Note: the PDK is modified. The flow below ran on IHP SG13G2 with a modified .lib file, in which the cells' delays, pin capacitances and power were randomly rescaled. The results are therefore not those of the original IHP SG13G2. The other PDK files (.lef, .gds, wire RC) are unchanged.

`src/rtl/cpu_pkg.sv`:
```
// Shared definitions for the cpu core: field widths, opcodes, FSM encoding.
package cpu_pkg;
  localparam int DATA_W = 16;
  localparam int ADDR_W = 8;
  localparam int OP_W   = 5;
  localparam int REG_W  = 3;

  localparam logic [OP_W-1:0] OP_NOP   = 5'b00000;
  localparam logic [OP_W-1:0] OP_HALT  = 5'b00001;
  localparam logic [OP_W-1:0] OP_LOAD  = 5'b00010;
  localparam logic [OP_W-1:0] OP_STORE = 5'b00011;
  localparam logic [OP_W-1:0] OP_ADD   = 5'b01000;
  localparam logic [OP_W-1:0] OP_ADDI  = 5'b01001;
  localparam logic [OP_W-1:0] OP_SUB   = 5'b01010;
  localparam logic [OP_W-1:0] OP_AND   = 5'b01100;
  localparam logic [OP_W-1:0] OP_OR    = 5'b01101;
  localparam logic [OP_W-1:0] OP_XOR   = 5'b01110;
  localparam logic [OP_W-1:0] OP_SLL   = 5'b10000;
  localparam logic [OP_W-1:0] OP_SRL   = 5'b10001;

  localparam logic [DATA_W-1:0] IR_NOP  = {OP_NOP, 11'b0};
  localparam logic [ADDR_W-1:0] PC_STEP = 8'd1;

  typedef enum logic {
    ST_IDLE = 1'b0,
    ST_EXEC = 1'b1
  } state_t;

  function automatic logic op_writes_back(input logic [OP_W-1:0] op);
    case (op)
      OP_LOAD, OP_ADD, OP_ADDI, OP_SUB, OP_AND,
      OP_OR, OP_XOR, OP_SLL, OP_SRL: return 1'b1;
      default:                       return 1'b0;
    endcase
  endfunction

  function automatic logic op_uses_r3(input logic [OP_W-1:0] op);
    case (op)
      OP_ADD, OP_SUB, OP_AND, OP_OR, OP_XOR: return 1'b1;
      default:                               return 1'b0;
    endcase
  endfunction
endpackage

```
`src/rtl/cpu_alu.sv`:
```
// Combinational EX-stage ALU; also forms LOAD/STORE addresses (a + b).
module cpu_alu
  import cpu_pkg::*;
(
  input  logic [OP_W-1:0]   i_op,
  input  logic [DATA_W-1:0] i_a,
  input  logic [DATA_W-1:0] i_b,
  output logic [DATA_W-1:0] o_y
);
  always_comb begin
    o_y = '0;
    case (i_op)
      OP_ADD, OP_ADDI, OP_LOAD, OP_STORE: o_y = i_a + i_b;
      OP_SUB: o_y = i_a - i_b;
      OP_AND: o_y = i_a & i_b;
      OP_OR:  o_y = i_a | i_b;
      OP_XOR: o_y = i_a ^ i_b;
      OP_SLL: o_y = i_a << i_b[3:0];
      OP_SRL: o_y = i_a >> i_b[3:0];
      default: o_y = '0;
    endcase
  end
endmodule

```
`src/rtl/cpu.sv`:
```
// 5-stage in-order 16-bit core, no interlocks. CPU_ZERO_REG_EN hardwires gr0 to zero.
// state   | meaning
// ST_IDLE | fetch stalled, NOPs injected, older instructions drain
// ST_EXEC | fetching from pc every enabled cycle until HALT reaches ID
module cpu
  import cpu_pkg::*;
(
  input  logic              clock,
  input  logic              reset,
  input  logic              enable,
  input  logic              start,
  input  logic [DATA_W-1:0] i_datain,
  output logic [ADDR_W-1:0] i_addr,
  input  logic [DATA_W-1:0] d_datain,
  output logic [ADDR_W-1:0] d_addr,
  output logic [DATA_W-1:0] d_dataout,
  output logic              d_we
);
  state_t r_state, w_state_nxt;

  logic [ADDR_W-1:0] r_pc;
  logic [DATA_W-1:0] r_id_ir;
  logic [DATA_W-1:0] r_reg_a, r_reg_b, r_reg_c, r_reg_c1;
  logic [DATA_W-1:0] r_st_ex, r_st_mem;
  logic [OP_W-1:0]   r_ex_op, r_mem_op, r_wb_op;
  logic [REG_W-1:0]  r_ex_r1, r_mem_r1, r_wb_r1;
  logic [DATA_W-1:0] r_gr [8];

  logic [OP_W-1:0]   w_op;
  logic [REG_W-1:0]  w_r1, w_r2, w_r3;
  logic [3:0]        w_val3;
  logic [7:0]        w_imm8;
  logic [DATA_W-1:0] w_gr_r1, w_gr_r2, w_gr_r3;
  logic [DATA_W-1:0] w_opa, w_opb, w_alu_y;
  logic              w_wb_en;

  assign w_op   = r_id_ir[15:11];
  assign w_r1   = r_id_ir[10:8];
  assign w_r2   = r_id_ir[6:4];
  assign w_r3   = r_id_ir[2:0];
  assign w_val3 = r_id_ir[3:0];
  assign w_imm8 = r_id_ir[7:0];

`ifdef CPU_ZERO_REG_EN
  assign w_gr_r1 = (w_r1 == '0) ? '0 : r_gr[w_r1];
  assign w_gr_r2 = (w_r2 == '0) ? '0 : r_gr[w_r2];
  assign w_gr_r3 = (w_r3 == '0) ? '0 : r_gr[w_r3];
  assign w_wb_en = op_writes_back(r_wb_op) && (r_wb_r1 != '0);
`else
  assign w_gr_r1 = r_gr[w_r1];
  assign w_gr_r2 = r_gr[w_r2];
  assign w_gr_r3 = r_gr[w_r3];
  assign w_wb_en = op_writes_back(r_wb_op);
`endif

  always_comb begin
    w_opa = (w_op == OP_ADDI) ? w_gr_r1 : w_gr_r2;
    if (op_uses_r3(w_op))
      w_opb = w_gr_r3;
    else if (w_op == OP_ADDI)
      w_opb = {8'b0, w_imm8};
    else
      w_opb = {12'b0, w_val3};
  end

  cpu_alu u_alu (
    .i_op (r_ex_op),
    .i_a  (r_reg_a),
    .i_b  (r_reg_b),
    .o_y  (w_alu_y)
  );

  always_comb begin
    w_state_nxt = r_state;
    case (r_state)
      ST_IDLE: if (start) w_state_nxt = ST_EXEC;
      ST_EXEC: if (w_op == OP_HALT) w_state_nxt = ST_IDLE;
      default: w_state_nxt = ST_IDLE;
    endcase
  end

  always_ff @(posedge clock) begin
    if (reset)       r_state <= ST_IDLE;
    else if (enable) r_state <= w_state_nxt;
  end

  always_ff @(posedge clock) begin
    if (reset) begin
      r_pc     <= '0;
      r_id_ir  <= IR_NOP;
      r_reg_a  <= '0;
      r_reg_b  <= '0;
      r_reg_c  <= '0;
      r_reg_c1 <= '0;
      r_st_ex  <= '0;
      r_st_mem <= '0;
      r_ex_op  <= OP_NOP;
      r_mem_op <= OP_NOP;
      r_wb_op  <= OP_NOP;
      r_ex_r1  <= '0;
      r_mem_r1 <= '0;
      r_wb_r1  <= '0;
      for (int i = 0; i < 8; i++) r_gr[i] <= '0;
    end else if (enable) begin
      if (r_state == ST_EXEC) begin
        r_id_ir <= i_datain;
        r_pc    <= r_pc + PC_STEP;
      end else begin
        r_id_ir <= IR_NOP;
      end
      r_reg_a  <= w_opa;
      r_reg_b  <= w_opb;
      r_st_ex  <= w_gr_r1;
      r_ex_op  <= w_op;
      r_ex_r1  <= w_r1;
      r_reg_c  <= w_alu_y;
      r_st_mem <= r_st_ex;
      r_mem_op <= r_ex_op;
      r_mem_r1 <= r_ex_r1;
      r_reg_c1 <= (r_mem_op == OP_LOAD) ? d_datain : r_reg_c;
      r_wb_op  <= r_mem_op;
      r_wb_r1  <= r_mem_r1;
      // WB lands on the same edge ID samples, so the reader sees the old value
      if (w_wb_en) r_gr[r_wb_r1] <= r_reg_c1;
    end
  end

  assign i_addr    = r_pc;
  assign d_addr    = r_reg_c[ADDR_W-1:0];
  assign d_dataout = r_st_mem;
  assign d_we      = enable && (r_mem_op == OP_STORE);
endmodule

```
`config.mk`:
```
export PLATFORM = ihp-sg13g2
export DESIGN_NAME = cpu
export DESIGN_NICKNAME = d
export VERILOG_FILES = /design/src/rtl/cpu_pkg.sv /design/src/rtl/cpu_alu.sv /design/src/rtl/cpu.sv
export SDC_FILE = /design/constraint.sdc
export NUM_CORES = 1
export LEC_CHECK = 0
export BUFFER_PORTS_ARGS = -buffer_cell sg13g2_buf_2
export CAP_MARGIN = 20
export CORE_MARGIN = 20
export CORE_UTILIZATION = 50
export CTS_CLUSTER_SIZE = 7
export DETAILED_ROUTE_END_ITERATION = 7
export GPL_ROUTABILITY_DRIVEN = 1
export LIB_FILES = /design/modified/sg13g2_stdcell_typ_1p20V_25C.lib
export PLACE_DENSITY = 0.65
export SLEW_MARGIN = 20
export SYNTH_ARGS = -nofsm -noshare
export SYNTH_HDL_FRONTEND = slang
export SYNTH_SLANG_ARGS = --single-unit
```
`constraint.sdc`:
```
create_clock -name clock -period 3.77 [get_ports clock]
set_clock_uncertainty 0.2 [all_clocks]
set_input_delay 0.1885 -clock clock [delete_from_list [all_inputs] [get_ports clock]]
set_output_delay 0.1885 -clock clock [all_outputs]
set_load 0.05 [all_outputs]
```
`ihp-sg13g2_excerpts/config.mk`:
```
# From ihp-sg13g2/config.mk (excerpt)
# The design's config.mk overrides what is set with ?=.
export DONT_USE_CELLS += \
sg13g2_lgcp_1 \
sg13g2_sighold \
sg13g2_slgcp_1 \
sg13g2_dfrbp_2
export IO_PLACER_V ?= Metal2
export IO_PLACER_H ?= Metal3
export MIN_ROUTING_LAYER    ?= Metal2
export MAX_ROUTING_LAYER    ?= Metal5
```
`ihp-sg13g2_excerpts/tech.lef`:
```
# From ihp-sg13g2/lef/sg13g2_tech.lef (excerpt)
LAYER Metal2
  TYPE ROUTING ;
  DIRECTION VERTICAL ;
  PITCH 0.48 ;
  WIDTH 0.20 ;
END Metal2
LAYER Metal3
  TYPE ROUTING ;
  DIRECTION HORIZONTAL ;
  PITCH 0.42 ;
  WIDTH 0.20 ;
END Metal3
LAYER Metal4
  TYPE ROUTING ;
  DIRECTION VERTICAL ;
  PITCH 0.48 ;
  WIDTH 0.20 ;
END Metal4
LAYER Metal5
  TYPE ROUTING ;
  DIRECTION HORIZONTAL ;
  PITCH 0.42 ;
  WIDTH 0.20 ;
END Metal5
# From ihp-sg13g2/lef/sg13g2_stdcell.lef (excerpt)
SITE CoreSite
  CLASS CORE ;
  SIZE 0.48 BY 3.78 ;
END CoreSite
```
`ihp-sg13g2_excerpts/setRC.tcl`:
```
# From ihp-sg13g2/setRC.tcl (excerpt)
# kohm/um and pF/um, for estimates until the routed wires are extracted.
set_layer_rc -layer Metal2 -resistance 2.53519E-03 -capacitance 1.69121E-04
set_layer_rc -layer Metal3 -resistance 1.54329E-03 -capacitance 1.82832E-04
set_layer_rc -layer Metal4 -resistance 6.31424E-04 -capacitance 1.66454E-04
set_layer_rc -layer Metal5 -resistance 6.84051E-04 -capacitance 8.57431E-05
set_wire_rc -signal -resistance 2.07259E-03 -capacitance 1.73072E-04
set_wire_rc -clock -resistance 2.48603E-03 -capacitance 1.44812E-04
```
`ihp-sg13g2_excerpts/modified/cells.lib`:
```
/* Modified .lib (not the original IHP SG13G2 values) */
/* An excerpt, not the whole library; the values are the modified ones that the flow read. Cells:
   for some kinds of gate, the type with the most total area after synthesis of the first run. Some
   cells of the worst setup path after layout of the first run are included. Some of that path's
   arcs have their delay table, with only the index points near the path's slews and loads. Of an
   arc's conditions, only those that set its delay on the path are kept. Further tables are
   examples, with their first few index points only. Other cells, attributes and tables are omitted.
   */
/* /design/modified/sg13g2_stdcell_typ_1p20V_25C.lib (modified) */
library (sg13g2_stdcell_typ_1p20V_25C) {
  delay_model : table_lookup;
  capacitive_load_unit (1,pf);
  leakage_power_unit : "1pW";
  time_unit : "1ns";
  voltage_unit : "1V";
  nom_voltage : 1.2;
  power_lut_template (POWER_7x7ds1) {
    variable_1 : input_transition_time;
    variable_2 : total_output_net_capacitance;
  }
  lu_table_template (TIMING_DELAY_7x7ds1) {
    variable_1 : input_net_transition;
    variable_2 : total_output_net_capacitance;
  }
  power_lut_template (passive_POWER_7x1ds1) {
    variable_1 : input_transition_time;
  }
  cell (sg13g2_a21oi_1) {
    area : 9.072;
    cell_leakage_power : 87.0025;
    pin (Y) {
      direction : "output";
      function : "!((A1*A2)+B1)";
    }
    pin (A1) {
      direction : "input";
      capacitance : 0.00325503;
      rise_capacitance : 0.00322479;
      fall_capacitance : 0.00328527;
    }
    pin (A2) {
      direction : "input";
      capacitance : 0.00329345;
      rise_capacitance : 0.00334349;
      fall_capacitance : 0.00324341;
    }
    pin (B1) {
      direction : "input";
      capacitance : 0.00310855;
      rise_capacitance : 0.0031847;
      fall_capacitance : 0.00303241;
    }
  }
  cell (sg13g2_a221oi_1) {
    area : 14.5152;
    pin (Y) {
      direction : "output";
      function : "!((A1*A2)+(B1*B2)+C1)";
      timing () {
        related_pin : "B1";
        timing_sense : negative_unate;
        timing_type : combinational;
        when : "(A1 * !A2 * B2 * !C1)";
        cell_fall (TIMING_DELAY_7x7ds1) {
          index_1 ("0.0966, 0.174, 0.3294");
          index_2 ("0.001, 0.0234");
          values ( \
            "0.096544, 0.228584", \
            "0.121637, 0.275275", \
            "0.156589, 0.349657" \
          );
        }
      }
    }
    pin (A1) {
      direction : "input";
      capacitance : 0.00320387;
      rise_capacitance : 0.00317655;
      fall_capacitance : 0.0032312;
    }
    pin (A2) {
      direction : "input";
      capacitance : 0.00324267;
      rise_capacitance : 0.00329482;
      fall_capacitance : 0.00319053;
    }
    pin (B1) {
      direction : "input";
      capacitance : 0.00315849;
      rise_capacitance : 0.00314951;
      fall_capacitance : 0.00316748;
    }
    pin (B2) {
      direction : "input";
      capacitance : 0.00326224;
      rise_capacitance : 0.00333207;
      fall_capacitance : 0.00319242;
    }
    pin (C1) {
      direction : "input";
      capacitance : 0.00308437;
      rise_capacitance : 0.00316804;
      fall_capacitance : 0.0030007;
    }
  }
  cell (sg13g2_and2_1) {
    area : 9.072;
    cell_leakage_power : 53.6679;
    pin (X) {
      direction : "output";
      function : "(A*B)";
      timing () {
        related_pin : "A";
        timing_sense : positive_unate;
        timing_type : combinational;
        cell_rise (TIMING_DELAY_7x7ds1) {
          index_1 ("0.0966, 0.174, 0.3294, 0.6408");
          index_2 ("0.001, 0.0234, 0.039");
          values ( \
            "0.159549, 0.272557, 0.343233", \
            "0.19377, 0.308116, 0.379158", \
            "0.242135, 0.361207, 0.431852", \
            "0.306625, 0.437462, 0.507935" \
          );
        }
      }
    }
    pin (A) {
      direction : "input";
      capacitance : 0.00231373;
      rise_capacitance : 0.00231538;
      fall_capacitance : 0.00231207;
    }
    pin (B) {
      direction : "input";
      capacitance : 0.00230787;
      rise_capacitance : 0.00235644;
      fall_capacitance : 0.00225929;
    }
  }
  cell (sg13g2_buf_1) {
    area : 7.2576;
    cell_leakage_power : 70.6029;
    pin (X) {
      direction : "output";
      function : "A";
      timing () {
        related_pin : "A";
        timing_sense : positive_unate;
        timing_type : combinational;
        cell_rise (TIMING_DELAY_7x7ds1) {
          index_1 ("0.0966, 0.174");
          index_2 ("0.0234, 0.039");
          values ( \
            "0.250703, 0.32403", \
            "0.286909, 0.360096" \
          );
        }
      }
    }
    pin (A) {
      direction : "input";
      capacitance : 0.00228602;
      rise_capacitance : 0.00231566;
      fall_capacitance : 0.00225639;
    }
  }
  cell (sg13g2_dfrbpq_1) {
    area : 48.9888;
    cell_leakage_power : 193.996;
    pin (Q) {
      direction : "output";
      function : "IQ";
      timing () {
        related_pin : "CLK";
        timing_sense : non_unate;
        timing_type : rising_edge;
        cell_rise (TIMING_DELAY_7x7ds1) {
          index_1 ("0.0186, 0.0966");
          index_2 ("0.001, 0.0234, 0.039, 0.0648");
          values ( \
            "0.15006, 0.212694, 0.254277, 0.323272", \
            "0.186128, 0.249314, 0.291009, 0.35966" \
          );
        }
      }
    }
    pin (CLK) {
      direction : "input";
      capacitance : 0.00321283;
      rise_capacitance : 0.00344445;
      fall_capacitance : 0.00294261;
      internal_power () {
        rise_power (passive_POWER_7x1ds1) {
          index_1 ("0.0186, 0.0966");
          values ( \
            "0.00729089, 0.00703593" \
          );
        }
      }
    }
    pin (D) {
      direction : "input";
      capacitance : 0.00164676;
      rise_capacitance : 0.00163505;
      fall_capacitance : 0.00165848;
    }
    pin (RESET_B) {
      direction : "input";
      capacitance : 0.00590053;
      rise_capacitance : 0.00591204;
      fall_capacitance : 0.00589092;
    }
    ff (IQ,IQN) {
      clear : "RESET_B'";
      clocked_on : "CLK";
      next_state : "D";
    }
  }
  cell (sg13g2_inv_1) {
    area : 5.4432;
    cell_leakage_power : 25.2013;
    pin (Y) {
      direction : "output";
      function : "!(A)";
      timing () {
        related_pin : "A";
        timing_sense : negative_unate;
        timing_type : combinational;
        cell_rise (TIMING_DELAY_7x7ds1) {
          index_1 ("0.0186, 0.0966, 0.174");
          index_2 ("0.001, 0.0234");
          values ( \
            "0.0201534, 0.083199", \
            "0.0390367, 0.124831", \
            "0.0484701, 0.157809" \
          );
        }
      }
    }
    pin (A) {
      direction : "input";
      capacitance : 0.00232263;
      rise_capacitance : 0.00236455;
      fall_capacitance : 0.00228073;
    }
  }
  cell (sg13g2_mux4_1) {
    area : 38.1024;
    cell_leakage_power : 316.183;
    pin (X) {
      direction : "output";
      function : "(A0*(!S0*!S1))+(A1*(S0*!S1))+(A2*(!S0*S1))+(A3*(S0*S1))";
      timing () {
        related_pin : "A0";
        timing_sense : positive_unate;
        timing_type : combinational;
        cell_rise (TIMING_DELAY_7x7ds1) {
          index_1 ("0.0186, 0.0966");
          index_2 ("0.001, 0.0234");
          values ( \
            "0.255737, 0.403946", \
            "0.31703, 0.465489" \
          );
        }
      }
      internal_power () {
        related_pin : "S1";
        rise_power (POWER_7x7ds1) {
          index_1 ("0.0186, 0.0966, 0.174");
          index_2 ("0.001, 0.0234");
          values ( \
            "0.00676719, 0.00703946", \
            "0.00703418, 0.00736397", \
            "0.00728166, 0.00753109" \
          );
        }
      }
    }
    pin (A0) {
      direction : "input";
      capacitance : 0.00255981;
      rise_capacitance : 0.00259981;
      fall_capacitance : 0.00251981;
    }
    pin (A1) {
      direction : "input";
      capacitance : 0.00253896;
      rise_capacitance : 0.00257651;
      fall_capacitance : 0.00250142;
    }
    pin (A2) {
      direction : "input";
      capacitance : 0.00255857;
      rise_capacitance : 0.00259698;
      fall_capacitance : 0.00252016;
    }
    pin (A3) {
      direction : "input";
      capacitance : 0.00261539;
      rise_capacitance : 0.00265272;
      fall_capacitance : 0.00257804;
    }
    pin (S0) {
      direction : "input";
      capacitance : 0.00758888;
      rise_capacitance : 0.00904421;
      fall_capacitance : 0.00613355;
    }
    pin (S1) {
      direction : "input";
      capacitance : 0.00461661;
      rise_capacitance : 0.00466744;
      fall_capacitance : 0.00456578;
    }
  }
  cell (sg13g2_nand2_1) {
    area : 7.2576;
    cell_leakage_power : 58.4968;
    pin (Y) {
      direction : "output";
      function : "!(A*B)";
      internal_power () {
        related_pin : "B";
        rise_power (POWER_7x7ds1) {
          index_1 ("0.0186, 0.0966, 0.174");
          index_2 ("0.001, 0.0234");
          values ( \
            "0.00105498, 0.00113478", \
            "0.000972477, 0.00106115", \
            "0.0010354, 0.0010278" \
          );
        }
      }
    }
    pin (A) {
      direction : "input";
      capacitance : 0.00328996;
      rise_capacitance : 0.00333751;
      fall_capacitance : 0.00324241;
    }
    pin (B) {
      direction : "input";
      capacitance : 0.00339506;
      rise_capacitance : 0.00352947;
      fall_capacitance : 0.00326063;
    }
  }
  cell (sg13g2_nand2_2) {
    area : 10.8864;
    pin (Y) {
      direction : "output";
      function : "!(A*B)";
      timing () {
        related_pin : "B";
        timing_sense : negative_unate;
        timing_type : combinational;
        cell_rise (TIMING_DELAY_7x7ds1) {
          index_1 ("0.174, 0.3294, 0.6408");
          index_2 ("0.001, 0.0468");
          values ( \
            "0.0783352, 0.215099", \
            "0.0994049, 0.284557", \
            "0.124284, 0.385548" \
          );
        }
      }
    }
    pin (A) {
      direction : "input";
      capacitance : 0.00637445;
      rise_capacitance : 0.00648001;
      fall_capacitance : 0.00626889;
    }
    pin (B) {
      direction : "input";
      capacitance : 0.00651297;
      rise_capacitance : 0.00678563;
      fall_capacitance : 0.0062403;
    }
  }
  cell (sg13g2_nor2_1) {
    area : 7.2576;
    cell_leakage_power : 55.5587;
    pin (Y) {
      direction : "output";
      function : "!(A+B)";
    }
    pin (A) {
      direction : "input";
      capacitance : 0.00261498;
      rise_capacitance : 0.00259047;
      fall_capacitance : 0.00263949;
    }
    pin (B) {
      direction : "input";
      capacitance : 0.00251039;
      rise_capacitance : 0.00257378;
      fall_capacitance : 0.00244699;
    }
  }
  cell (sg13g2_nor4_1) {
    area : 10.8864;
    pin (Y) {
      direction : "output";
      function : "!(A+B+C+D)";
      timing () {
        related_pin : "B";
        timing_sense : negative_unate;
        timing_type : combinational;
        cell_rise (TIMING_DELAY_7x7ds1) {
          index_1 ("0.0186, 0.0966");
          index_2 ("0.001, 0.0234");
          values ( \
            "0.127619, 0.434488", \
            "0.15644, 0.464723" \
          );
        }
      }
    }
    pin (A) {
      direction : "input";
      capacitance : 0.0025686;
      rise_capacitance : 0.00253906;
      fall_capacitance : 0.00259814;
    }
    pin (B) {
      direction : "input";
      capacitance : 0.00258258;
      rise_capacitance : 0.00257473;
      fall_capacitance : 0.00259042;
    }
    pin (C) {
      direction : "input";
      capacitance : 0.0025562;
      rise_capacitance : 0.00256811;
      fall_capacitance : 0.00254429;
    }
    pin (D) {
      direction : "input";
      capacitance : 0.00243603;
      rise_capacitance : 0.00251504;
      fall_capacitance : 0.00235703;
    }
  }
  cell (sg13g2_o21ai_1) {
    area : 9.072;
    cell_leakage_power : 79.7832;
    pin (Y) {
      direction : "output";
      function : "!((A1+A2)*B1)";
      timing () {
        related_pin : "A1";
        timing_sense : negative_unate;
        timing_type : combinational;
        cell_rise (TIMING_DELAY_7x7ds1) {
          index_1 ("0.0186, 0.0966, 0.174");
          index_2 ("0.001, 0.0234");
          values ( \
            "0.0681783, 0.2281", \
            "0.0972553, 0.261153", \
            "0.116162, 0.28944" \
          );
        }
      }
    }
    pin (A1) {
      direction : "input";
      capacitance : 0.00323669;
      rise_capacitance : 0.00332561;
      fall_capacitance : 0.00314776;
    }
    pin (A2) {
      direction : "input";
      capacitance : 0.00320698;
      rise_capacitance : 0.00338644;
      fall_capacitance : 0.00302751;
    }
    pin (B1) {
      direction : "input";
      capacitance : 0.00308124;
      rise_capacitance : 0.00316764;
      fall_capacitance : 0.00299485;
    }
  }
  cell (sg13g2_or2_1) {
    area : 9.072;
    cell_leakage_power : 86.1713;
    pin (X) {
      direction : "output";
      function : "(A+B)";
      timing () {
        related_pin : "A";
        timing_sense : positive_unate;
        timing_type : combinational;
        cell_rise (TIMING_DELAY_7x7ds1) {
          index_1 ("0.0186, 0.0966, 0.174");
          index_2 ("0.001, 0.0234, 0.039");
          values ( \
            "0.0586214, 0.127235, 0.172405", \
            "0.0972716, 0.166429, 0.211655", \
            "0.122197, 0.192259, 0.237441" \
          );
        }
      }
    }
    pin (A) {
      direction : "input";
      capacitance : 0.00207375;
      rise_capacitance : 0.00206581;
      fall_capacitance : 0.00208168;
    }
    pin (B) {
      direction : "input";
      capacitance : 0.00192958;
      rise_capacitance : 0.00197313;
      fall_capacitance : 0.00188603;
    }
  }
  cell (sg13g2_tiehi) {
    area : 7.2576;
    cell_leakage_power : 41.2269;
    pin (L_HI) {
      direction : "output";
      function : "1";
    }
  }
  cell (sg13g2_xnor2_1) {
    area : 14.5152;
    cell_leakage_power : 101.279;
    pin (Y) {
      direction : "output";
      function : "!(A^B)";
      timing () {
        related_pin : "A";
        timing_sense : non_unate;
        timing_type : combinational;
        cell_rise (TIMING_DELAY_7x7ds1) {
          index_1 ("0.0186, 0.0966");
          index_2 ("0.001, 0.0234, 0.039");
          values ( \
            "0.0854019, 0.292672, 0.433865", \
            "0.128642, 0.343175, 0.48494" \
          );
        }
      }
    }
    pin (A) {
      direction : "input";
      capacitance : 0.00511583;
      rise_capacitance : 0.00514603;
      fall_capacitance : 0.00508563;
    }
    pin (B) {
      direction : "input";
      capacitance : 0.00463036;
      rise_capacitance : 0.00464975;
      fall_capacitance : 0.00461098;
    }
  }
}
```
Results with the modified .lib:
# Use of the excerpt's cells after synthesis of the first run
[synth_cell_usage] cell_type="dfrbpq_1" n=283 area_um2=13863.8
[synth_cell_usage] cell_type="mux4_1" n=102 area_um2=3886.4
[synth_cell_usage] cell_type="nand2_1" n=430 area_um2=3120.8
[synth_cell_usage] cell_type="o21ai_1" n=264 area_um2=2395.0
[synth_cell_usage] cell_type="buf_1" n=224 area_um2=1625.7
[synth_cell_usage] cell_type="a21oi_1" n=155 area_um2=1406.2
[synth_cell_usage] cell_type="nor2_1" n=114 area_um2=827.4
[synth_cell_usage] cell_type="a221oi_1" n=31 area_um2=450.0
[synth_cell_usage] cell_type="xnor2_1" n=30 area_um2=435.5
[synth_cell_usage] cell_type="inv_1" n=47 area_um2=255.8
[synth_cell_usage] cell_type="and2_1" n=25 area_um2=226.8
[synth_cell_usage] cell_type="or2_1" n=8 area_um2=72.6
[synth_cell_usage] cell_type="nor4_1" n=6 area_um2=65.3
[synth_cell_usage] cell_type="nand2_2" n=1 area_um2=10.9
[synth_cell_usage] cell_type="tiehi" n=1 area_um2=7.3
[synth_cell_usage] cell_type="types not in the excerpt (22)" n=389 area_um2=4617.7
[synth_cell_usage] cell_type="all cells" n=2110 area_um2=33267.1

# Cell delays on the worst setup path of the routed design of the first run
# With extracted wires. A load is pins plus wire; the timer also models wire resistance, so a delay can differ from the table's value at that load.
[layout_launch] path_kind="register -> register" launch_clk_at_ns=0.6081
[layout_path_arcs] cell_type="dfrbpq_1" arc="CLK to Q" edge_in_out="rise to rise" input_wire_delay_ns=0.0000 in_slew_ns=0.0469 load_cap_pF=0.0280 cell_delay_ns=0.2382
[layout_path_arcs] cell_type="buf_1" arc="A to X" edge_in_out="rise to rise" input_wire_delay_ns=0.0002 in_slew_ns=0.1146 load_cap_pF=0.0352 cell_delay_ns=0.3142
[layout_path_arcs] cell_type="and2_1" arc="A to X" edge_in_out="rise to rise" input_wire_delay_ns=0.0002 in_slew_ns=0.2502 load_cap_pF=0.0141 cell_delay_ns=0.2855
[layout_path_arcs] cell_type="a21oi_1" arc="A2 to Y" edge_in_out="rise to fall" input_wire_delay_ns=0.0002 in_slew_ns=0.1175 load_cap_pF=0.0040 cell_delay_ns=0.1147
[layout_path_arcs] cell_type="nor4_1" arc="B to Y" edge_in_out="fall to rise" input_wire_delay_ns=0.0000 in_slew_ns=0.0803 load_cap_pF=0.0089 cell_delay_ns=0.2592
[layout_path_arcs] cell_type="a221oi_1" arc="C1 to Y" edge_in_out="rise to fall" input_wire_delay_ns=0.0001 in_slew_ns=0.2360 load_cap_pF=0.0220 cell_delay_ns=0.2157
[layout_path_arcs] cell_type="a21oi_1" arc="A1 to Y" edge_in_out="fall to rise" input_wire_delay_ns=0.0002 in_slew_ns=0.2223 load_cap_pF=0.0084 cell_delay_ns=0.1816
[layout_path_arcs] cell_type="nand4_1" arc="B to Y" edge_in_out="rise to fall" input_wire_delay_ns=0.0001 in_slew_ns=0.1305 load_cap_pF=0.0252 cell_delay_ns=0.3945
[layout_path_arcs] cell_type="nand2_2" arc="B to Y" edge_in_out="fall to rise" input_wire_delay_ns=0.0006 in_slew_ns=0.4004 load_cap_pF=0.0176 cell_delay_ns=0.1786
[layout_path_arcs] cell_type="a221oi_1" arc="B1 to Y" edge_in_out="rise to fall" input_wire_delay_ns=0.0003 in_slew_ns=0.1390 load_cap_pF=0.0113 cell_delay_ns=0.1763
[layout_path_arcs] cell_type="buf_8" arc="A to X" edge_in_out="fall to fall" input_wire_delay_ns=0.0002 in_slew_ns=0.1430 load_cap_pF=0.0408 cell_delay_ns=0.2173
[layout_path_arcs] cell_type="a221oi_1" arc="B1 to Y" edge_in_out="fall to rise" input_wire_delay_ns=0.0010 in_slew_ns=0.0574 load_cap_pF=0.0060 cell_delay_ns=0.1925
[layout_path_arcs] cell_type="nand4_1" arc="B to Y" edge_in_out="rise to fall" input_wire_delay_ns=0.0001 in_slew_ns=0.1809 load_cap_pF=0.0044 cell_delay_ns=0.1882
[layout_path_arcs] cell_type="a21oi_1" arc="A2 to Y" edge_in_out="fall to rise" input_wire_delay_ns=0.0000 in_slew_ns=0.1312 load_cap_pF=0.0075 cell_delay_ns=0.1645
[layout_path_end] arrival_time_ns=3.7323 required_ns=4.0517 setup_slack_ns=0.3194

Results with the modified .lib:
==> results of run 1 <==
[what timing repair did]
action / 4_1_cts / 5_1_grt
hold endpoints to repair: 61 / 0
hold buffers: 35 / 0
setup buffers: 0 / 1
setup endpoints to repair: 0 / 3
[synth_stat cells, types with 25 or more instances]
library cell / number
mux2_1: 44
a22oi_1: 46
xnor2_1: 30
nand2_1: 430
nand2b_1: 70
o21ai_1: 264
a21o_1: 42
dfrbpq_1: 283
and2_1: 25
buf_1: 224
mux4_1: 102
nor2b_1: 28
a221oi_1: 31
nor3_1: 26
nand3_1: 36
a21oi_1: 155
nor2_1: 114
inv_1: 47
[worst register-to-register path: cells and delay by family (launching register included)]
kind / cells / stage delay, ps
flops: 1 / 240
compound gates: 6 / 1040
simple gates: 5 / 1310
buf+inv: 2 / 530
[state kept, by name, indices dropped and copies added, names as in the netlist, named ones only]
register   count
d_dataout     16
i_addr         8
r_ex_op        5
r_ex_r1        3
r_gr         128
r_id_ir       16
r_mem_op       5
r_mem_r1       3
r_reg_a       16
r_reg_b       16
r_reg_c       16
r_reg_c1      16
r_st_ex       16
r_state        1
r_wb_op        5
r_wb_r1        3
w_wb_en        1
[cell type report]
type / count / area [sq um]
fill: 3466 / 26600
multi-input combinational: 1511 / 16900
sequential: 283 / 13900
inverter: 47 / 256
clock buffer: 58 / 2430
tie: 283 / 2050
timing repair buffer: 363 / 3180
[cells by family (layout without fill, tap and decap cells)]
| logic type | count (synthesis) | count (layout) |
|---|---|---|
| DFF | 283 | 283 |
| xor gates and xnor gates | 47 | 47 |
| other | 1 | 283 |
| buffers and inverters | 315 | 468 |
| muxes | 146 | 146 |
| and+or+nand+nor | 778 | 778 |
| AOI/OAI and AO/OA | 540 | 540 |
[cells in the final DEF (no fill, tap or decap), drive strengths merged]
cell         instances
a22oi               46
nand4               10
xor2                17
nand2              431
nor2b               29
dlygate4sd3         35
mux2                44
and2                25
dfrbpq             283
a21oi              157
nand2b              71
nand3b               6
or3                  3
or4                  3
nor2               117
tiehi              283
a21o                42
buf                386
or2                  8
mux4               102
and3                 4
xnor2               30
o21ai              264
a221oi              31
inv                 47
and4                 2
nor3                26
nand3               36
nor4                 7
[worst paths after layout]
check	start	end	slack [ps]	depth (start not counted)
setup / recovery	r_reg_b[0]$_SDFFE_PP0P_	r_reg_c[14]$_SDFFE_PP0P_	320	13
hold / removal	r_gr[7][11]$_SDFFCE_PN0P_	r_gr[7][11]$_SDFFCE_PN0P_	130	2
setup reg to reg	r_reg_b[0]$_SDFFE_PP0P_	r_reg_c[14]$_SDFFE_PP0P_	320	13
hold reg to reg	r_gr[7][11]$_SDFFCE_PN0P_	r_gr[7][11]$_SDFFCE_PN0P_	130	2
[power by group through the flow]
stage                     combinational [mW]  clock, mW  sequential, mW
after CTS                              0.418       2.79            2.71
final                                  0.428       2.78            2.71
after detailed placement               0.397          0            2.76
after floorplan                        0.310          0            2.74
after global routing                   0.468       2.91            2.72
after global placement                 0.393          0            2.75
[metal layers]
metal   up-vias  part of all wire  wire length (microns)  GRT usage
Metal1     8177                 -                      -          -
Metal2     7378              0.51                  38300      0.271
Metal3      567              0.43                  32400      0.169
Metal4        0             0.062                   4670    0.00881
Metal5        -                 0                      0          0
==> reports/results.txt, run 1 <==
Critical path peak fanout -> 8
Final count of hold timing violations -> 0
Seq/Total Area, Yosys -> 0.417
Vias per cell -> 6.33
Post-synthesis register bit count -> 283
Total chip power -> 5.92 mW
PD cells -> 153 nW/um^2
H-tree levels -> 3
Share of cells above drive strength 1 -> 0.0609
Status -> finished clean
CTS max path bufs -> 3
Critical Path Max Stage Delay -> 390 ps
DIE HEIGHT -> 298 microns
Setup-failing EPs final -> 0
Max-slew violations -> 0
Die X -> 298 microns
WL/cell -> 29.6 microns
GPL Wtd Cong -> 0.526
Slew @ Worst Pin -> 934 ps
Avg Inst Size Synth -> 15.8 sq um
Ys flop type -> dfrbpq_1
Fin worst setup slack -> 319 ps
Cell variety after synth -> 37
VDD IR-drop max -> 4510 uV
Placement Setup Slack -> 240 ps
DRC viols -> 0
Post-Syn Instances -> 2110
Sw Share -> 0.225
Placed Area -> 35600 sq um
Clock sinks -> 283
WS Path Type -> flip-flop to flip-flop
PortBufs -> 68
Max-capacitance violation count -> 0
CP top delay family -> simple AND/OR/NAND/NOR gates
P_leak -> 1260 nW
Routed Antenna Nets -> 0
Post-synth top area cell -> dfrbpq_1
Setup TNS -> 0 ps
Total gr overflow -> 0
Initial antenna violation count -> 0
DIE AREA -> 88800 sq um
Sw Pwr -> 1.33 mW
Worst hold slack -> 130 ps
GR Util All Layers -> 0.109
Latest clock arrival within the worst-skew pair -> 620 ps
Max-fanout violation count -> 0
CP Launch Type -> flip-flop
Simple-gate share of the synthesized area -> 0.186
XOR/XNOR Fraction of Synth Area -> 0.0205
Clock network fraction of design power -> 0.470
CP required -> 4050 ps
CTS Buf Count -> 50
CP Cell Sequence -> buf_1, and2_1, a21oi_1, nor4_1, a221oi_1, a21oi_1, nand4_1, nand2_2, a221oi_1, buf_8, a221oi_1, nand4_1, a21oi_1
Routed WL -> 75400 microns
Setup repair after global routing missed its margin -> no
Core Area -> 65300 sq um
Fin crit share -> 0.915
CTS tree -> done
Fin util -> 0.592
Final nets -> 2575
CTS Root Cell -> buf_8
First-pass GRT wire length -> 115000 microns
Post-route cell area -> 38700 sq um
DP Wirelength -> 59400 microns
CTS resizes -> 0
Area Overhead vs Synth -> 16.3%
Comb power frac -> 0.072
Slew Limit Headroom -> 0.627
Row count -> 67
Tapcell count -> 0
Min-delay worst type -> flip-flop to flip-flop
Bufs and invs on worst path -> 2
Clock transition at path regs -> 50 ps
Compound-Gate Fraction of Synth Area -> 0.160
I/O Pins -> 69
Post-synthesis mux area share -> 0.141
Largest family of logic cells by synthesized area -> simple AND/OR/NAND/NOR gates
Antenna fix cells -> 0
Slowest stage cell, crit path -> nand4_1
YS warnings -> 1
Minimum clock period -> 3450 ps
Cell count after placement -> 2451
Flop pwr share -> 0.458
Starting Density -> 0.510
Max Fclk -> 0.290 GHz
Yosys top cell area share -> 0.417
Top post-synthesis cells by area -> dfrbpq_1, mux4_1, nand2_1
Detailed-route via count -> 16100
Endpoint class of the critical path -> flip-flop
Vias in the first global route -> 16000
Pin count of the biggest net entering global routing -> 9
Arrival time worst endpoint -> 3730 ps
DR pass1 iterations -> 5
Total internal power -> 4.59 mW
Final cell count without fillers -> 2545
First-iteration detailed-routing DRC count -> 1026
Synthesized cell area -> 33300 sq um
(Power assumes the default switching activity.)
==> run 2: changes to the inputs <==
Settings changed: PLACE_DENSITY 0.65 to 0.72.
Results with the modified .lib:
==> run 2 against run 1 <==
  * Hold slack got worse by 5.8 ps
  * Via count rose by 1.6%
  * Non-clock buffer count rose by 1
  * First-iteration DRC count rose by 19%
  * Final cell count barely moved
  * Total power barely moved
  * Sequential power barely moved
  * Critical path depth rose by 1
  * Highest routed layer unchanged
==> reports/results.txt, run 2 (same netlist as run 1, synthesis figures left out) <==
Status -> finished clean (unchanged)
Flop pwr share -> 0.459 (was 0.458)
Comb power frac -> 0.072 (about the same)
Bufs and invs on worst path -> 3 (was 2)
Routed Antenna Nets -> 0 (unchanged)
Cell mode on critical path -> a221oi_1
H-tree levels -> 3 (unchanged)
Clock sinks -> 283 (unchanged)
Total internal power -> 4.59 mW (about the same)
Largest Register -> r_gr (unchanged)
Minimum clock period -> 3410 ps (was 3450 ps)
# fillers -> 3372 (was 3466)
Share of cells above drive strength 1 -> 0.0613 (was 0.0609)
Area Overhead vs Synth -> 16.5% (was 16.3%)
Metal2 WL -> 37700 microns (was 38300 microns)
CP Cell Sequence -> nand3b_1, nor2_2, buf_1, nor4_1, or4_1, a221oi_1, nand4_1, buf_2, nand2_2, a221oi_1, buf_8, a221oi_1, nand4_1, a21oi_1 (was buf_1, and2_1, a21oi_1, nor4_1, a221oi_1, a21oi_1, nand4_1, nand2_2, a221oi_1, buf_8, a221oi_1, nand4_1, a21oi_1)
Slew Limit Headroom -> 0.543 (was 0.627)
CP Launch Type -> flip-flop (unchanged)
DR pass1 iterations -> 5 (unchanged)
DIE HEIGHT -> 298 microns (unchanged)
CTS Root Cell -> buf_8 (unchanged)
Routed WL -> 73800 microns (was 75400 microns)
Vias per cell -> 6.44 (was 6.33)
Latest clock arrival within the worst-skew pair -> 620 ps (about the same)
CTS tree -> done (unchanged)
First-iteration detailed-routing DRC count -> 1224 (was 1026)
Commonest cells after routing, fill and taps aside -> nand2_1, dfrbpq_1, tiehi (unchanged)
PortBufs -> 68 (unchanged)
Final count of hold timing violations -> 0 (unchanged)
Max Fclk -> 0.293 GHz (was 0.290 GHz)
Sw Pwr -> 1.33 mW (about the same)
Detailed-route via count -> 16400 (was 16100)
P_leak -> 1270 nW (was 1260 nW)
Max-slew violations -> 0 (unchanged)
DIE AREA -> 88800 sq um (unchanged)
Max-capacitance violation count -> 0 (unchanged)
PD cells -> 153 nW/um^2 (about the same)
DP Wirelength -> 57400 microns (was 59400 microns)
Starting Density -> 0.510 (unchanged)
Fin util -> 0.594 (was 0.592)
First-pass GRT wire length -> 113000 microns (was 115000 microns)
Slew @ Worst Pin -> 1150 ps (was 934 ps)
WS Path Type -> flip-flop to flip-flop (unchanged)
I/O Pins -> 69 (unchanged)
Setup TNS -> 0 ps (unchanged)
WL/cell -> 29.0 microns (was 29.6 microns)
GR Util All Layers -> 0.107 (was 0.109)
Metal3 routed WL -> 30800 microns (was 32400 microns)
Area occupied by registers -> 13900 sq um (unchanged)
Endpoint class of the critical path -> flip-flop (unchanged)
Setup-failing EPs final -> 0 (unchanged)
Final cell count without fillers -> 2546 (was 2545)
Cell count after placement -> 2450 (was 2451)
CTS Buf Count -> 50 (unchanged)
Critical Path Max Stage Delay -> 300 ps (was 390 ps)
CTS max path bufs -> 3 (unchanged)
Most common cell after layout, fill and taps aside -> nand2_1 (unchanged)
Clock network fraction of design power -> 0.469 (was 0.470)
Slowest stage cell, crit path -> buf_1 (was nand4_1)
Worst hold slack -> 124 ps (was 130 ps)
Row count -> 67 (unchanged)
GPL Wtd Cong -> 0.513 (was 0.526)
Initial antenna violation count -> 0 (unchanged)
Tapcell count -> 0 (unchanged)
Clock transition at path regs -> 50 ps (about the same)
Routed Metal4 length -> 5310 microns (was 4670 microns)
CP top delay family -> simple AND/OR/NAND/NOR gates (unchanged)
Core Area -> 65300 sq um (unchanged)
Setup repair after global routing missed its margin -> no (unchanged)
Critical path peak fanout -> 8 (unchanged)
Pin count of the biggest net entering global routing -> 9 (unchanged)
Arrival time worst endpoint -> 3690 ps (was 3730 ps)
Multi-input combinational cell area -> 16900 sq um (unchanged)
Vias in the first global route -> 16000 (about the same)
Total gr overflow -> 0 (unchanged)
Antenna fix cells -> 0 (unchanged)
Fin crit share -> 0.905 (was 0.915)
CP required -> 4050 ps (about the same)
Sw Share -> 0.224 (was 0.225)
DRC viols -> 0 (unchanged)
Die X -> 298 microns (unchanged)
VDD IR-drop max -> 12700 uV (was 4510 uV)
Number of flip-flops in the largest register -> 128 (unchanged)
Max-fanout violation count -> 0 (unchanged)
Min-delay worst type -> flip-flop to flip-flop (unchanged)
Final nets -> 2576 (was 2575)
-- run 2: changes by cell type in the layout (fill, tap and decap cells not counted) --
cell,previous run,this run
buf_2,83,80
buf_8,14,18
-- run 2: layout make-up --
| type | instances | area share |
|---|---|---|
| Timing Repair Buffer | 364 | 0.0839 |
| Multi-Input combinational cell | 1511 | 0.436 |
| Sequential cell | 283 | 0.358 |
| Tie cell | 283 | 0.0530 |
| Clock buffer | 58 | 0.0628 |
| Inverter | 47 | 0.00660 |
-- run 2: repair_timing --
action | in CTS | in global routing
hold endpoints to repair | 59 | 0
endpoints found under the setup margin | 0 | 2
setup buffers | 0 | 3
hold buffers | 35 | 0
resized for setup | 0 | 0
-- run 2: power by group through the flow --
stage | clock network [mW] | registers, mW | logic, mW
CTS | 2.79 | 2.71 | 0.414
global placement | 0 | 2.75 | 0.388
finish | 2.78 | 2.71 | 0.428
floorplan | 0 | 2.74 | 0.310
global route | 2.91 | 2.72 | 0.466
detailed placement | 0 | 2.76 | 0.392
-- run 2: metrics by stage --
step           setup WS, ps  power [mW]  cell area (sq um)
2_1_floorplan           862        3.05              35300
3_3_place_gp            389        3.14              35700
3_5_place_dp            282        3.15              35700
4_1_cts                 269        5.92              38700
5_1_grt                 113        6.09              38700
6_report                358        5.92              38700
-- run 2: per-layer routing --
layer | vias to the layer above | share of wire | global-route usage
Metal4 | 0 | 0.072 | 0.00972
Metal5 | - | 0 | 0
Metal3 | 678 | 0.42 | 0.160
Metal2 | 7534 | 0.51 | 0.270
Metal1 | 8173 | - | -
-- run 2: final timing paths --
path | from | slack (ps) | end | cells after the start
worst max-delay path | r_ex_op[3]$_SDFFE_PP0P_ | 360 | r_reg_c[14]$_SDFFE_PP0P_ | 14
worst min-delay path | r_reg_a[9]$_SDFFE_PP0P_ | 120 | r_reg_a[9]$_SDFFE_PP0P_ | 2
worst max register to register | r_ex_op[3]$_SDFFE_PP0P_ | 360 | r_reg_c[14]$_SDFFE_PP0P_ | 14
worst min register to register | r_reg_a[9]$_SDFFE_PP0P_ | 120 | r_reg_a[9]$_SDFFE_PP0P_ | 2
-- run 2: worst reg2reg max path, stage by stage (launching register included) --
cell and delay, ps:
dfrbpq_1 250, nand3b_1 260, nor2_2 230, buf_1 300
nor4_1 100, or4_1 230, a221oi_1 270, nand4_1 210
buf_2 250, nand2_2 100, a221oi_1 150, buf_8 210
a221oi_1 190, nand4_1 200, a21oi_1 140
==> run 3: changes to the inputs <==
Settings changed: ABC_AREA set to 1, CORE_ASPECT_RATIO set to 1.2.
Results with the modified .lib:
==> run 3 against run 2 <==
  * Total power decreased by 0.16%
  * Global-route usage increased by 1.4 points
  * Sequential cell count unchanged
  * Clock-buffer cell count unchanged
  * Maximum frequency increased by 8.4%
  * Cell area decreased by 3.6%
  * Via count increased by 13%
  * Sequential share of layout area increased by 1.3 points
  * Non-clock buffer count decreased by 9
  * Final cell count increased by 12%
==> reports/results.txt, run 3 <==
Status -> finished clean (unchanged)
Yosys top cell area share -> 0.436 (was 0.417)
Postcts setup bufs -> 0 (unchanged)
Critical Path Max Stage Delay -> 270 ps (was 300 ps)
Routed WL -> 80300 microns (was 73800 microns)
WS Path Type -> flip-flop to flip-flop (unchanged)
Area Overhead vs Synth -> 17.4% (was 16.5%)
Max Fclk -> 0.318 GHz (was 0.293 GHz)
Slew @ Worst Pin -> 637 ps (was 1150 ps)
H-tree levels -> 3 (unchanged)
Clock network fraction of design power -> 0.468 (was 0.469)
Multi-input combinational cell area -> 14000 sq um (was 16900 sq um)
Latest clock arrival within the worst-skew pair -> 620 ps (about the same)
CP top delay family -> simple AND/OR/NAND/NOR gates (unchanged)
Row count -> 72 (was 67)
Area occupied by registers -> 13900 sq um (unchanged)
CTS Root Cell -> buf_8 (unchanged)
Max-capacitance violation count -> 0 (unchanged)
Total chip power -> 5.91 mW (was 5.92 mW)
Post-synth top area cell -> dfrbpq_1 (unchanged)
Fin crit share -> 0.835 (was 0.905)
Number of flip-flops in the largest register -> 128 (unchanged)
Setup TNS -> 0 ps (unchanged)
Setup-failing EPs final -> 0 (unchanged)
Bufs and invs on worst path -> 1 (was 3)
Final nets -> 2878 (was 2576)
Placement Setup Slack -> 658 ps (was 282 ps)
Core Area -> 62600 sq um (was 65300 sq um)
Seq/Total Area, Yosys -> 0.436 (was 0.417)
Detailed-route via count -> 18600 (was 16400)
Most common cell after layout, fill and taps aside -> o21ai_1 (was nand2_1)
DR pass1 iterations -> 5 (unchanged)
Minimum clock period -> 3150 ps (was 3410 ps)
Endpoint class of the critical path -> flip-flop (unchanged)
Avg Inst Size Synth -> 13.3 sq um (was 15.8 sq um)
DRC viols -> 0 (unchanged)
Total gr overflow -> 0 (unchanged)
Post-synth top cells -> o21ai_1, inv_1, dfrbpq_1, a21oi_1, buf_1 (was nand2_1, dfrbpq_1, o21ai_1, buf_1, a21oi_1)
GR Util All Layers -> 0.121 (was 0.107)
DIE AREA -> 85500 sq um (was 88800 sq um)
YS warnings -> 1 (unchanged)
Max-slew violations -> 0 (unchanged)
Ys flop type -> dfrbpq_1 (unchanged)
Arrival time worst endpoint -> 3440 ps (was 3690 ps)
Vias in the first global route -> 17300 (was 16000)
VDD IR-drop max -> 9490 uV (was 12700 uV)
Most numerous cell in the Yosys netlist -> o21ai_1 (was nand2_1)
CTS Buf Count -> 50 (unchanged)
P_leak -> 1180 nW (was 1270 nW)
Final count of hold timing violations -> 0 (unchanged)
Post-Syn Instances -> 2390 (was 2110)
Share of cells above drive strength 1 -> 0.0664 (was 0.0613)
Sw Share -> 0.229 (was 0.224)
DP Wirelength -> 62800 microns (was 57400 microns)
I/O Pins -> 69 (unchanged)
Die X -> 270 microns (was 298 microns)
Pin count of the biggest net entering global routing -> 9 (unchanged)
WL/cell -> 28.2 microns (was 29.0 microns)
Cell variety after synth -> 37 (unchanged)
Setup repair after global routing missed its margin -> no (unchanged)
Initial antenna violation count -> 0 (unchanged)
CTS tree -> done (unchanged)
Vias per cell -> 6.52 (was 6.44)
Largest Register -> r_gr (unchanged)
Slowest stage cell, crit path -> nor2b_2 (was buf_1)
CTS max path bufs -> 3 (unchanged)
Max-fanout violation count -> 0 (unchanged)
Fin worst setup slack -> 622 ps (was 358 ps)
Post-synthesis register bit count -> 283 (unchanged)
Antenna fix cells -> 0 (unchanged)
Critical path peak fanout -> 8 (unchanged)
Tapcell count -> 0 (unchanged)
CP Launch Type -> flip-flop (unchanged)
Routed Antenna Nets -> 0 (unchanged)
Flop pwr share -> 0.460 (was 0.459)
PD cells -> 158 nW/um^2 (was 153 nW/um^2)
Fin util -> 0.597 (was 0.594)
Clock sinks -> 283 (unchanged)
Commonest cells after routing, fill and taps aside -> o21ai_1, inv_1, dfrbpq_1, tiehi, a21oi_1 (was nand2_1, dfrbpq_1, tiehi)
Total internal power -> 4.55 mW (was 4.59 mW)
Sw Pwr -> 1.35 mW (was 1.33 mW)
Starting Density -> 0.508 (was 0.510)
First-pass GRT wire length -> 121000 microns (was 113000 microns)
Top post-synthesis cells by area -> dfrbpq_1, o21ai_1, a21oi_1 (was dfrbpq_1, mux4_1, nand2_1)
Comb power frac -> 0.072 (about the same)
Clock transition at path regs -> 50 ps (about the same)
CP required -> 4060 ps (was 4050 ps)
GPL Wtd Cong -> 0.522 (was 0.513)
DIE HEIGHT -> 316 microns (was 298 microns)
Cell mode on critical path -> nor2b_2 (was a221oi_1)
Min-delay worst type -> flip-flop to flip-flop (unchanged)
Synthesized cell area -> 31800 sq um (was 33300 sq um)
First-iteration detailed-routing DRC count -> 1514 (was 1224)
# fillers -> 3433 (was 3372)
PortBufs -> 68 (unchanged)
Slew Limit Headroom -> 0.746 (was 0.543)
==> run 3: changes by cell type in the layout (fill, tap and decap cells not counted), moves of 101 or more <==
| cell | previous run | this run |
|---|---|---|
| a21oi_1 | 155 | 256 |
| a22oi_1 | 46 | 192 |
| inv_1 | 47 | 343 |
| mux4_1 | 102 | 0 |
| nand2_1 | 430 | 188 |
| o21ai_1 | 264 | 367 |
==> run 3: cell families after synthesis <==
logic type | after synthesis | share of synthesized area
compound gates | 855 | 0.261
xor+xnor | 17 | 0.00776
buf+inv | 589 | 0.125
flops | 283 | 0.436
mux | 2 | 0.00114
other cells | 1 | 0.000228
simple gates | 643 | 0.170
==> run 3: area by class of cell <==
| cell class | instances | share of cell area |
|---|---|---|
| Multi-Input combinational cell | 1517 | 0.374 |
| Sequential cell | 283 | 0.371 |
| Timing Repair Buffer | 355 | 0.0817 |
| Clock buffer | 58 | 0.0652 |
| Tie cell | 283 | 0.0550 |
| Inverter | 352 | 0.0525 |
==> run 3: final timing paths <==
| path | slack (ps) | endpoint | start | depth (start not counted) |
|---|---|---|---|---|
| max reg2reg | 620 | r_reg_c[15]$_SDFFE_PP0P_ | r_ex_op[1]$_SDFFE_PP0P_ | 26 |
| max | 620 | r_reg_c[15]$_SDFFE_PP0P_ | r_ex_op[1]$_SDFFE_PP0P_ | 26 |
| min reg2reg | 100 | d_dataout[8]$_SDFFE_PP0P_ | r_st_ex[8]$_SDFFE_PP0P_ | 2 |
| min | 100 | d_dataout[8]$_SDFFE_PP0P_ | r_st_ex[8]$_SDFFE_PP0P_ | 2 |
==> run 3: per-layer routing <==
metal,global-route usage,routed length (microns),up-vias
Metal1,-,-,8828
Metal2,0.315,38600,8582
Metal3,0.175,32900,1148
Metal4,0.0107,8630,20
Metal5,0,190,-
==> run 3: power groups by stage <==
stage	Clock, mW	Combinational [mW]	Sequential, mW
CTS	2.78	0.411	2.72
detailed placement	0	0.389	2.76
finish	2.76	0.427	2.72
global route	2.89	0.470	2.72
floorplan	0	0.286	2.75
global placement	0	0.383	2.76
==> run 3: what timing repair did <==
item	CTS	global route
gates resized for setup	0	0
endpoints found under the hold margin	50	0
hold buffers	38	0
==> run 3: per-stage QoR <==
stage	area (sq um)	std cells	hold slack, ps
floorplan	33900	2672	72.9
finish	37300	2848	103
CTS	37300	2848	102
global placement	34300	2752	83.9
global route	37300	2848	114
detailed placement	34300	2752	88.8
==> run 3: worst reg2reg max path, stage delays in order (launching register included) <==
cell and delay (ps):
dfrbpq_1 260, inv_8 40, nor2_2 70, nand2_2 80, nor2b_2 270, nor2_2 90, xnor2_1 190, xnor2_1 230
nor2b_2 200, nor2b_2 60, nor2b_2 70, nor2b_2 90, nor2b_2 90, nor2b_2 60, nor3_2 120, nor2b_2 70
nor3_2 110, nor2b_2 60, nor3_2 110, nor2b_2 70, nor3_2 110, nor2b_2 70, nor2_2 70, nor2_2 40
nor3_2 100, nor2b_2 60, nor2b_2 50
